<file path="config.mk">
export PLATFORM = asap7
export DESIGN_NAME = disp_scan_ctrl
export DESIGN_NICKNAME = d
export VERILOG_FILES = /design/src/rtl/disp_pkg.sv /design/src/rtl/bin2bcd_seq.sv /design/src/rtl/disp_scan_ctrl.sv
export SDC_FILE = /design/constraint.sdc
export NUM_CORES = 1
export LEC_CHECK = 0
export ABC_AREA = 1
export BUFFER_PORTS_ARGS = -buffer_cell BUFx3_ASAP7_75t_R
export CORE_MARGIN = 2.5
export CORE_UTILIZATION = 35
export CORNER = WC
export DETAILED_ROUTE_END_ITERATION = 8
export GPL_TIMING_DRIVEN = 0
export SYNTH_ARGS = -nofsm -noshare
export SYNTH_HDL_FRONTEND = slang
export SYNTH_SLANG_ARGS = --single-unit
</file>
<file path="constraint.sdc">
# times in ps, capacitances in fF
create_clock -name clk -period 540 [get_ports clk]
set_input_delay 81 -clock clk [delete_from_list [all_inputs] [get_ports clk]]
set_output_delay 81 -clock clk [all_outputs]
set_load 2 [all_outputs]
</file>
<file path="src/rtl/disp_pkg.sv">
// disp_pkg: shared FSM states, BCD constants and display-range helper
// for the display scan controller. No ports; imported by disp_scan_ctrl
// and bin2bcd_seq.
package disp_pkg;
  typedef enum logic [1:0] {IDLE, CONV, DONE} state_t;
  localparam int BCD_W = 4;
  localparam logic [BCD_W-1:0] BCD_OVF_CODE = 4'hF;
  // Largest value representable on the display: 10^digits - 1.
  function automatic logic [63:0] max_disp(input int digits);
    logic [63:0] p;
    p = 64'd1;
    for (int i = 0; i < digits; i++) p = p * 64'd10;
    return p - 64'd1;
  endfunction
endpackage

</file>
<file path="src/rtl/bin2bcd_seq.sv">
// bin2bcd_seq: sequential double-dabble binary-to-BCD converter.
// Ports:
//   clk, rst   clock, asynchronous active-high reset
//   bin, load  value to convert, one-cycle start request (ignored while busy)
//   bcd        converted digits, or all BCD_OVF_CODE when out of range
//   ovf        value exceeded the display range
//   busy       conversion in progress (registered)
//   done       high during the cycle whose closing edge publishes bcd/ovf
module bin2bcd_seq
  import disp_pkg::*;
#(
  parameter int BIN_W  = 14,
  parameter int DIGITS = 4
) (
  input  logic                    clk,
  input  logic                    rst,
  input  logic [BIN_W-1:0]        bin,
  input  logic                    load,
  output logic [DIGITS*BCD_W-1:0] bcd,
  output logic                    ovf,
  output logic                    busy,
  output logic                    done
);
  localparam int DW = DIGITS * BCD_W;
  localparam int CW = $clog2(BIN_W + 1);
  localparam logic [63:0] MAXV = max_disp(DIGITS);
  state_t state, state_nx;
  logic [BIN_W-1:0] sh;
  logic [DW-1:0] acc, adj;
  logic [CW-1:0] cnt;
  logic cmp;
  always_ff @(posedge clk or posedge rst)
    if (rst) state <= IDLE;
    else state <= state_nx;
  always_comb begin
    state_nx = state == IDLE ? (load ? CONV : IDLE) :
               state == CONV ? (cnt == CW'(BIN_W - 1) ? DONE : CONV) : IDLE;
  end
  // Add-3 correction applied to every nibble before each shift.
  always_comb begin
    adj = acc;
    for (int i = 0; i < DIGITS; i++)
      adj[i*BCD_W +: BCD_W] = acc[i*BCD_W +: BCD_W] >= 4'd5 ?
                              acc[i*BCD_W +: BCD_W] + 4'd3 : acc[i*BCD_W +: BCD_W];
  end
  always_ff @(posedge clk or posedge rst)
    if (rst) begin
      sh   <= '0;
      acc  <= '0;
      cnt  <= '0;
      cmp  <= 1'b0;
      busy <= 1'b0;
    end else if (state == IDLE && load) begin
      sh   <= bin;
      acc  <= '0;
      cnt  <= '0;
      cmp  <= 64'(bin) > MAXV;
      busy <= 1'b1;
    end else if (state == CONV) begin
      // Bit shifted out of the top nibble is dropped; range is covered by cmp.
      {acc, sh} <= {adj[DW-2:0], sh, 1'b0};
      cnt       <= cnt + CW'(1);
    end else if (state == DONE) begin
      busy <= 1'b0;
    end
  assign bcd  = cmp ? {DIGITS{BCD_OVF_CODE}} : acc;
  assign ovf  = cmp;
  assign done = state == DONE;
endmodule

</file>
<file path="src/rtl/disp_scan_ctrl.sv">
// disp_scan_ctrl: converts a binary value to BCD and time-multiplexes it
// onto a 4511-style decoder driving DIGITS common-anode digits.
// Ports:
//   clk, rst    clock, asynchronous active-high reset
//   bin, load   value to display, one-cycle load request
//   lamp_test   active-high lamp-test request
//   D           BCD nibble to decoder
//   LE          decoder latch enable (1 = latch)
//   BL          decoder blanking, active-low
//   LT          decoder lamp test, active-low
//   AN          digit select, active-low
//   busy        conversion in progress
//   ovf         displayed value exceeds 10^DIGITS-1 (shown as blank digits)
// Build option: define DISP_SCAN_LEAD_ZERO_BLANK_EN to blank leading zeros.
module disp_scan_ctrl
  import disp_pkg::*;
#(
  parameter int BIN_W   = 14,
  parameter int DIGITS  = 4,
  parameter int CLK_DIV = 1000,
  parameter int GUARD   = 16
) (
  input  logic              clk,
  input  logic              rst,
  input  logic [BIN_W-1:0]  bin,
  input  logic              load,
  input  logic              lamp_test,
  output logic [3:0]        D,
  output logic              LE,
  output logic              BL,
  output logic              LT,
  output logic [DIGITS-1:0] AN,
  output logic              busy,
  output logic              ovf
);
  localparam int DW = DIGITS * BCD_W;
  localparam int VW = CLK_DIV > 1 ? $clog2(CLK_DIV) : 1;
  localparam int IW = DIGITS > 1 ? $clog2(DIGITS) : 1;
  logic [VW-1:0] div, div_nx;
  logic [IW-1:0] idx, idx_nx;
  logic [DW-1:0] dig_reg, conv_bcd;
  logic conv_ovf, done, wrap, lit_nx;
  bin2bcd_seq #(.BIN_W(BIN_W), .DIGITS(DIGITS)) u_conv (
    .clk  (clk),
    .rst  (rst),
    .bin  (bin),
    .load (load),
    .bcd  (conv_bcd),
    .ovf  (conv_ovf),
    .busy (busy),
    .done (done)
  );
  // Outputs are registered from the next scan position so they line up
  // with the divider value they describe.
  always_comb begin
    wrap   = div == VW'(CLK_DIV - 1);
    div_nx = wrap ? '0 : div + VW'(1);
    idx_nx = wrap ? (idx == IW'(DIGITS - 1) ? '0 : idx + IW'(1)) : idx;
    lit_nx = div_nx >= VW'(GUARD);
  end
`ifdef DISP_SCAN_LEAD_ZERO_BLANK_EN
  logic lz, lz_nx;
  // A digit is a leading zero when it and every higher digit are zero.
  always_comb begin
    lz_nx = idx_nx != '0 && (dig_reg >> (idx_nx * BCD_W)) == '0;
  end
`endif
  always_ff @(posedge clk or posedge rst)
    if (rst) begin
      div     <= '0;
      idx     <= '0;
      dig_reg <= '0;
      ovf     <= 1'b0;
      D       <= '0;
      LE      <= 1'b1;
      BL      <= 1'b0;
      LT      <= 1'b1;
      AN      <= '1;
`ifdef DISP_SCAN_LEAD_ZERO_BLANK_EN
      lz      <= 1'b0;
`endif
    end else begin
      div <= div_nx;
      idx <= idx_nx;
      if (done) begin
        dig_reg <= conv_bcd;
        ovf     <= conv_ovf;
      end
      // Digit is sampled only at slot start, so D never changes mid-slot.
      if (div_nx == '0) begin
        D <= dig_reg[idx_nx*BCD_W +: BCD_W];
`ifdef DISP_SCAN_LEAD_ZERO_BLANK_EN
        lz <= lz_nx;
`endif
      end
      LE <= ~lit_nx;
`ifdef DISP_SCAN_LEAD_ZERO_BLANK_EN
      BL <= lit_nx & ~lz;
`else
      BL <= lit_nx;
`endif
      AN <= lit_nx ? ~(DIGITS'(1) << idx_nx) : '1;
      LT <= ~lamp_test;
    end
endmodule
</file>
==> run metrics, run 1 <==
internal power 0.000349 W; pwr dens 7490 mW/mm2; number of synthesis warnings 1; Max Used Layer M5; Setup TNS 0 ps; largest net degree at the start of global routing 34; Final nets 551; post-detail-place hpwl 843 um; WL/cell 1.76 um; Pleak 674 nW; Clock power frac 0.175; share of layout cells above drive strength 1 0.214; VDD IR max 2.31 mV; top_reg_cell synth DFFASRHQNx1; register area 29.6 um2; crit path time final 480 ps; Ports 31; Critical Path Fanout Max 5; global-route wire length before repair 1810 um; Yosys reg bits 78; Slowest cell on crit path DFFASRHQNx1; Detail Route Antenna Nets 0; Yosys cell types 28; Clock Sinks 78; die area 328 um2; min-delay worst type input port to flop; fillers 845; worst skew pair latency 93 ps; DRT iter0 DRCs 82; most frequent cells in the layout 78 x DFFASRHQNx1, 78 x TIEHIx1, 78 x INVx1; CTS root buf BUFx4; status finished, final reports clean; Die W 18.1 um; Max Freq 2080 MHz; crit share post-route 0.889; critical path capture point type flop; Clock Skews 6.66 ps; GP Congestion 0.537; Residual DRC 0; CTS buffer count 9; Final WS setup 59.9 ps; overall power 0.000537 W; Mapped Cells 410; post-synthesis sequential area ratio 0.491; asr flop ratio synth 1.00; CP Launch Type flop; Switch Pwr 0.000188 W; critical setup path kind flop to flop; combinational power share 0.403; vias in the first global route 3679; Total Wirelength 1110 um; Slew Limit Fails 0; Crit path required time 606 ps; M4 WL post-DR 87 um; critical path arrival 546 ps; Core Box Area 166 um2; Max Cap Violations 0; Crit path top cell by count NOR2x2; GRT overflow 0; area occupied by multi-input gates 24.9 um2; CP max stage delay 120 ps; DR WL M3 542 um; post-cts gate resize count 0; mapped cell area 60.2 um2; Buffers on Ports 30; worst-margin pin slew 173 ps; Seq pwr share 0.422; Worst-path clk slew 36 ps; switching share of total power 0.350; Core Rows 47; Starting Density 0.363; vias per cell 6.30; Final Hold Viols 0; CTS tree done; unrepaired setup endpoints after global routing no; Global Route Usage Sum 0.0424; Max Buffers Root-to-Sink 2; via count 3981; H-tree lvl count 3; final setup violation count 0; Layout area overhead 19.2%; Avg Cell Area, Syn 0.147 um2; die height 18.1 um; CP cell instances NOR2x2 -> NAND2x2 -> NOR2x2 -> NAND2x2 -> NOR2x2 -> OAI21x1 -> INVx4 -> OAI21x1 -> NOR2x2 -> INVx4; M2 WL 448 um; Slew Limit Headroom 0.459; DR pass1 iterations 4; pre-CTS WS 9.13 ps; Ant. Diodes 0
layer usage:
| metal | up-vias | global-route usage |
|---|---|---|
| M1 | 1511 | - |
| M2 | 2251 | 0.0949 |
| M3 | 185 | 0.0827 |
| M4 | 34 | 0.0172 |
| M5 | 0 | 0.0119 |
| M6 | 0 | 0 |
| M7 | - | 0 |
cell usage after synthesis (4+ instances only):
master	n	share of area
OAI21x1	21	0.041
NAND3x1	4	0.011
AO21x1	12	0.017
AND2x2	14	0.020
AOI21x1	9	0.017
NOR3x1	4	0.011
NAND2x2	4	0.0097
AND3x1	24	0.035
AO22x1	9	0.020
OR4x1	4	0.0068
AO32x1	13	0.025
NOR2x1	28	0.041
AOI22x1	16	0.039
NOR2x2	7	0.017
DFFASRHQNx1	78	0.49
INVx1	79	0.057
BUFx2	24	0.029
OR3x1	5	0.0073
AO221x1	13	0.031
XOR2x2	7	0.019
NAND2x1	25	0.036
power by group through the flow:
stage / registers, W / clock network (W) / logic [W]
4_1_cts: 0.000227 / 0.0000960 / 0.000216
5_1_grt: 0.000231 / 0.000100 / 0.000229
2_1_floorplan: 0.000224 / 0 / 0.000189
6_report: 0.000227 / 0.0000941 / 0.000216
3_3_place_gp: 0.000230 / 0 / 0.000211
3_5_place_dp: 0.000231 / 0 / 0.000215
logic make-up (layout without fill, tap and decap cells):
group	after synthesis	count (layout)	share of synthesized area
and+or+nand+nor	120	120	0.196
buffers and inverters	108	159	0.0942
DFF	78	78	0.491
other	1	78	0.000727
AOI/OAI and AO/OA	95	95	0.196
xor gates and xnor gates	8	8	0.0213
metrics by stage:
step	util	area, um2	instances	hold WS (ps)
3_3_place_gp	0.416	68.9	611	83.6
5_1_grt	0.433	71.8	632	3.29
2_1_floorplan	-	63.6	487	68.5
3_5_place_dp	0.420	69.6	613	84.0
4_1_cts	0.432	71.7	631	6.96
6_report	0.433	71.8	632	9.11
critical path, delay by kind of cell (launching register included):
family / cells / cell delay [ps]
simple gates: 6 / 202
buf+inv: 2 / 38
compound gates: 2 / 90
flops: 1 / 120
what timing repair did:
item | CTS | global route
endpoints found under the setup margin | 0 | 1
endpoints found under the hold margin | 20 | 0
setup buffers | 0 | 1
hold buffers | 2 | 0
layout make-up:
cell class | count | share of cell area
inverters | 83 | 0.0540
well taps | 94 | 0.0382
tie cells | 78 | 0.0475
clock inverters | 2 | 0.00203
multi-input cells | 223 | 0.347
flip-flops and latches | 78 | 0.412
clock buffers | 14 | 0.0250
repair buffers | 35 | 0.0485
plain buffers | 25 | 0.0256
final timing paths:
| check | startpoint | depth (start not counted) | endpoint | slack [ps] |
|---|---|---|---|---|
| worst max-delay path | div[0] | 10 | BL | 60 |
| worst min-delay path | lamp_test | 3 | LT | 9 |
| min in group asynchronous | rst | 3 | u_conv.sh[2] | 22 |
| worst max register to register | div[0] | 10 | BL | 60 |
| worst min register to register | dig_reg[14] | 1 | dig_reg[14] | 84 |
| max in group asynchronous | rst | 4 | LT | 395 |
Note: power is estimated with default switching activity, not from simulation.
==> inputs of run 2 (changes only) <==
--- a/config.mk
+++ b/config.mk
@@ -12,6 +12,7 @@
 export CORNER = WC
 export DETAILED_ROUTE_END_ITERATION = 8
 export GPL_TIMING_DRIVEN = 0
+export SLEW_MARGIN = 20
 export SYNTH_ARGS = -nofsm -noshare
 export SYNTH_HDL_FRONTEND = slang
 export SYNTH_SLANG_ARGS = --single-unit
==> constraint.sdc (replaced) <==
# times in ps, capacitances in fF
create_clock -name clk -period 540 [get_ports clk]
set_input_delay 0 -clock clk [delete_from_list [all_inputs] [get_ports clk]]
set_output_delay 0 -clock clk [all_outputs]
set_load 2 [all_outputs]
==> run 2 against run 1 <==
Compared with the run above: register-to-register slack worse by 2 ps; cell count up 7.6%; highest routed layer unchanged; maximum frequency fell by 0.48%; worst setup slack worse by 2.3 ps; via count rose by 3.1%; design area grew 5.1%; critical path depth down 1; sequential cell count unchanged; critical path type unchanged; non-clock buffer count increased by 48; clock skew rose by 0.63 ps; sequential power about the same; sequential share of layout area fell by 2.0 points.
==> run metrics, run 2 (synthesis results as in run 1) <==
Max Cap Violations 0; area occupied by multi-input gates 24.9 um2; worst skew pair latency 93 ps; Residual DRC 0; post-cts gate resize count 0; Buffers on Ports 30; pre-CTS WS 5.18 ps; via count 4104; DRT iter0 DRCs 116; H-tree lvl count 3; post-route cell area 75.4 um2; CP Launch Type flop; Die W 18.1 um; Ant. Diodes 0; status finished, final reports clean; CTS root buf BUFx4; DP Area 69.6 um2; Final Hold Viols 0; Clock Skews 7.29 ps; Core Rows 47; post-detail-place hpwl 825 um; Slew Limit Fails 0; Final WS setup 57.6 ps; FF-to-FF Start div[2]; Seq pwr share 0.406; vias in the first global route 3860; Starting Density 0.363; Reg2Reg Depth 9; VDD IR max 2.12 mV; crit share post-route 0.893; GP Congestion 0.522; combinational power share 0.418; worst setup path start div[2]; fillers 852; CTS tree done; Global Route Usage Sum 0.0435; DR pass1 iterations 4; placed cells 613; crit path time final 482 ps; Detail Route Antenna Nets 0; die height 18.1 um; Critical Path Fanout Max 5; Clock Sinks 78; critical path capture point type flop; Clock power frac 0.177; share of layout cells above drive strength 1 0.278; vias per cell 6.04; critical path arrival 547 ps; GRT busiest layer M2; Core Box Area 166 um2; internal power 0.000368 W; Crit path required time 604 ps; Finished Layout Cells 680; global-route wire length before repair 1860 um; Layout area overhead 25.3%; Switch Pwr 0.000192 W; Total Wirelength 1130 um; CTS buffer count 9; pwr dens 7430 mW/mm2; grt M2 use 0.0991; hold path start bin[13]; Pleak 727 nW; Setup TNS 0 ps; r2r setup slk 58 ps; Final nets 599; final setup violation count 0; largest net degree at the start of global routing 32; most frequent cells in the layout 78 x DFFASRHQNx1, 78 x TIEHIx1, 78 x INVx1; Slew Limit Headroom 0.474; min-delay worst type input port to flop; worst hold path cell count 5; GRT overflow 0; critical setup path kind flop to flop; post-layout util 0.455; GRT M3 Usage 0.0856; Ports 31; reg2reg end BL; die area 328 um2; register area 29.6 um2; worst-margin pin slew 168 ps; M4 Use GR 0.0124; Hold Path End u_conv.ovf; WL/cell 1.66 um; Max Buffers Root-to-Sink 2; unrepaired setup endpoints after global routing no; Worst-path clk slew 37 ps; switching share of total power 0.342; Max Freq 2070 MHz
-- run 2: changes by cell type in the layout (fill, tap and decap cells not counted), sizes merged --
cell / change
BUF: +49
INV: -1
-- run 2: worst max path at each step --
stage,endpoint,slack (ps)
5_1_grt,D[1],31
4_1_cts,BL,1
3_3_place_gp,LT,-117
2_1_floorplan,BL,48
6_report,BL,58
3_5_place_dp,BL,5
-- run 2: power by group through the flow --
stage	logic, W	clock network, W	registers, W
after global routing	0.000246	0.000106	0.000231
after detailed placement	0.000214	0	0.000231
after CTS	0.000233	0.000101	0.000228
after floorplan	0.000189	0	0.000224
after global placement	0.000211	0	0.000231
final	0.000234	0.0000991	0.000227
-- run 2: per-layer routing --
layer	wire (um)	vias up
M1	-	1607
M2	459	2302
M3	562	166
M4	74	29
M5	30	0
M6	0	0
M7	0	-
-- run 2: cell type report --
| class | instances | share of cell area |
|---|---|---|
| Tie cell | 78 | 0.0452 |
| Multi-Input combinational cell | 223 | 0.330 |
| Buffer | 25 | 0.0244 |
| Clock inverter | 1 | 0.00116 |
| Tap cell | 94 | 0.0363 |
| Clock buffer | 15 | 0.0265 |
| Inverter | 83 | 0.0514 |
| Timing Repair Buffer | 83 | 0.0926 |
| Sequential cell | 78 | 0.392 |
-- run 2: timing repair --
item,in CTS,in global routing
hold endpoints to repair,94,0
setup endpoints to repair,0,1
hold buffers,50,0
setup buffers,0,1
-- run 2: metrics by stage --
step	power, W	hold WS (ps)
finish	0.000560	10.8
global route	0.000583	3.47
CTS	0.000562	6.34
detailed placement	0.000445	9.40
global placement	0.000442	9.84
floorplan	0.000413	-12.5
-- run 2: worst max-delay path, cell delays in order, from the launching register on --
cell         delay, ps
DFFASRHQNx1        124
NOR3x1              69
NAND2x2             48
NOR2x2              33
NOR2x1              20
AND2x2              35
NOR2x1              17
NAND2x1             56
NOR2x2              39
INVx4               14
==> inputs of run 3 (changes only) <==
--- a/config.mk
+++ b/config.mk
@@ -6,11 +6,11 @@
 export NUM_CORES = 1
 export LEC_CHECK = 0
 export ABC_AREA = 1
-export BUFFER_PORTS_ARGS = -buffer_cell BUFx3_ASAP7_75t_R
 export CORE_MARGIN = 2.5
 export CORE_UTILIZATION = 35
 export CORNER = WC
 export DETAILED_ROUTE_END_ITERATION = 8
+export DONT_BUFFER_PORTS = 1
 export GPL_TIMING_DRIVEN = 0
 export SLEW_MARGIN = 20
 export SYNTH_ARGS = -nofsm -noshare
==> run 3 against run 2 <==
Compared with the run above: via count is 1.4% lower; count of clock-buffer cells in the layout is 1 lower; routed wire length stayed put; maximum frequency is 0.63% lower.
==> run metrics, run 3 (synthesis results as in run 1) <==
Max Freq 2060 MHz; Slowest cell on crit path DFFASRHQNx1; Global Route Usage Sum 0.0432; die area 328 um2; VDD IR max 2.23 mV; area occupied by multi-input gates 24.9 um2; GP Congestion 0.518; worst-margin pin slew 179 ps; Reg2Reg Depth 10; critical setup path kind flop to flop; status finished, final reports clean; critical path arrival 550 ps; fillers 845; hold path start lamp_test; most frequent cells in the layout 96 x BUFx2, 78 x DFFASRHQNx1, 78 x TIEHIx1, 78 x INVx1, 28 x NOR2x1; WL/cell 1.68 um; r2r setup slk 55 ps; Ant. Diodes 0; Slew Limit Headroom 0.441; Max Buffers Root-to-Sink 2; Setup TNS 0 ps; DR pass1 iterations 4; vias in the first global route 3852; Switch Pwr 0.000194 W; vias per cell 6.04; pwr dens 7530 mW/mm2; Pleak 684 nW; Core Box Area 166 um2; CP max stage delay 123 ps; post-detail-place hpwl 818 um; Max Cap Violations 0; pre-CTS WS 7.00 ps; CTS buffer count 9; Slew Limit Fails 0; Final WS setup 54.6 ps; Starting Density 0.363; placed cells 583; min-delay worst type input port to flop; Die W 18.1 um; Critical Path Fanout Max 5; Finished Layout Cells 670; GRT overflow 0; reg2reg end BL; Total Wirelength 1130 um; register area 29.6 um2; Crit path required time 605 ps; Crit path top cell by count NOR2x2; share of layout cells above drive strength 1 0.266; CP delay by family, top simple AND/OR/NAND/NOR gates; global-route wire length before repair 1860 um; Detail Route Antenna Nets 0; DRT iter0 DRCs 126; combinational power share 0.428; die height 18.1 um; overall power 0.000558 W; Clock Skews 6.62 ps; Buf/Inv on CP 2; CP Launch Type flop; CTS root buf BUFx4; Final nets 589; commonest non-fill, non-tap cell in the layout BUFx2; Worst-path clk slew 34 ps; FF-to-FF Start div[0]; worst hold path cell count 6; switching share of total power 0.347; Core Rows 47; Layout area overhead 23.0%; CP cell instances NOR2x2 -> NAND2x2 -> NOR2x2 -> NAND2x2 -> NOR2x2 -> OAI21x1 -> INVx4 -> OAI21x1 -> NOR2x2 -> INVx4; post-cts gate resize count 0; CTS tree done; Clock power frac 0.165; critical path capture point type flop; crit share post-route 0.899; unrepaired setup endpoints after global routing no; Final Hold Viols 0; H-tree lvl count 3; largest net degree at the start of global routing 30; Ports 31; Residual DRC 0; crit path time final 485 ps; via count 4046; internal power 0.000363 W; final setup violation count 0; Clock Sinks 78; worst skew pair latency 94 ps; post-layout util 0.446; Hold Path End LT; Buffers on Ports 0; Seq pwr share 0.407
## run 3: cell count changes in the layout (fill, tap and decap cells not counted), sizes merged
cell,change
INV,+1
BUF,-11
## run 3: worst reg2reg max path, stage by stage (launching register included)
cell         delay [ps]
DFFASRHQNx1         123
NOR2x2               46
NAND2x2              32
NOR2x2               28
NAND2x2              31
NOR2x2               26
OAI21x1              35
INVx4                24
OAI21x1              56
NOR2x2               43
INVx4                14
## run 3: timing repair
action | CTS | global route
hold endpoints to repair | 94 | 0
hold buffers | 70 | 0
setup buffers | 0 | 1
endpoints found under the setup margin | 0 | 1
## run 3: metal layers
metal | vias up | routed length [um] | global-route usage
M1 | 1587 | - | -
M2 | 2284 | 453 | 0.0935
M3 | 147 | 559 | 0.0867
M4 | 28 | 78 | 0.0148
M5 | 0 | 35 | 0.0150
M6 | 0 | 0 | 0
M7 | - | 0 | 0
## run 3: power groups by stage
stage          Combinational (W)  Sequential (W)   Clock, W
4_1_cts                 0.000237        0.000227  0.0000933
5_1_grt                 0.000252        0.000231  0.0000972
3_3_place_gp            0.000206        0.000230          0
3_5_place_dp            0.000209        0.000231          0
6_report                0.000238        0.000227  0.0000923
2_1_floorplan           0.000189        0.000224          0
## run 3: metrics by stage
| stage | area (um2) | hold slack, ps |
|---|---|---|
| global route | 74.0 | 1.99 |
| finish | 74.0 | 5.25 |
| CTS | 74.0 | 2.05 |
| global placement | 66.3 | -11.3 |
| detailed placement | 67.0 | -11.0 |
| floorplan | 63.6 | -12.5 |
## run 3: worst max-delay path by stage
stage | endpoint | cells after the start | startpoint
floorplan | BL | 10 | div[0]
finish | BL | 10 | div[0]
CTS | BL | 8 | div[2]
global placement | LT | 1 | rst
global route | D[2] | 8 | div[2]
detailed placement | BL | 8 | div[2]
## run 3: final cells by class
| type | instances | share of cell area |
|---|---|---|
| Sequential cell | 78 | 0.399 |
| Multi-Input combinational cell | 223 | 0.337 |
| Timing Repair Buffer | 73 | 0.0786 |
| Inverter | 83 | 0.0524 |
| Tie cell | 78 | 0.0461 |
| Tap cell | 94 | 0.0370 |
| Buffer | 25 | 0.0248 |
| Clock buffer | 14 | 0.0232 |
| Clock inverter | 2 | 0.00197 |
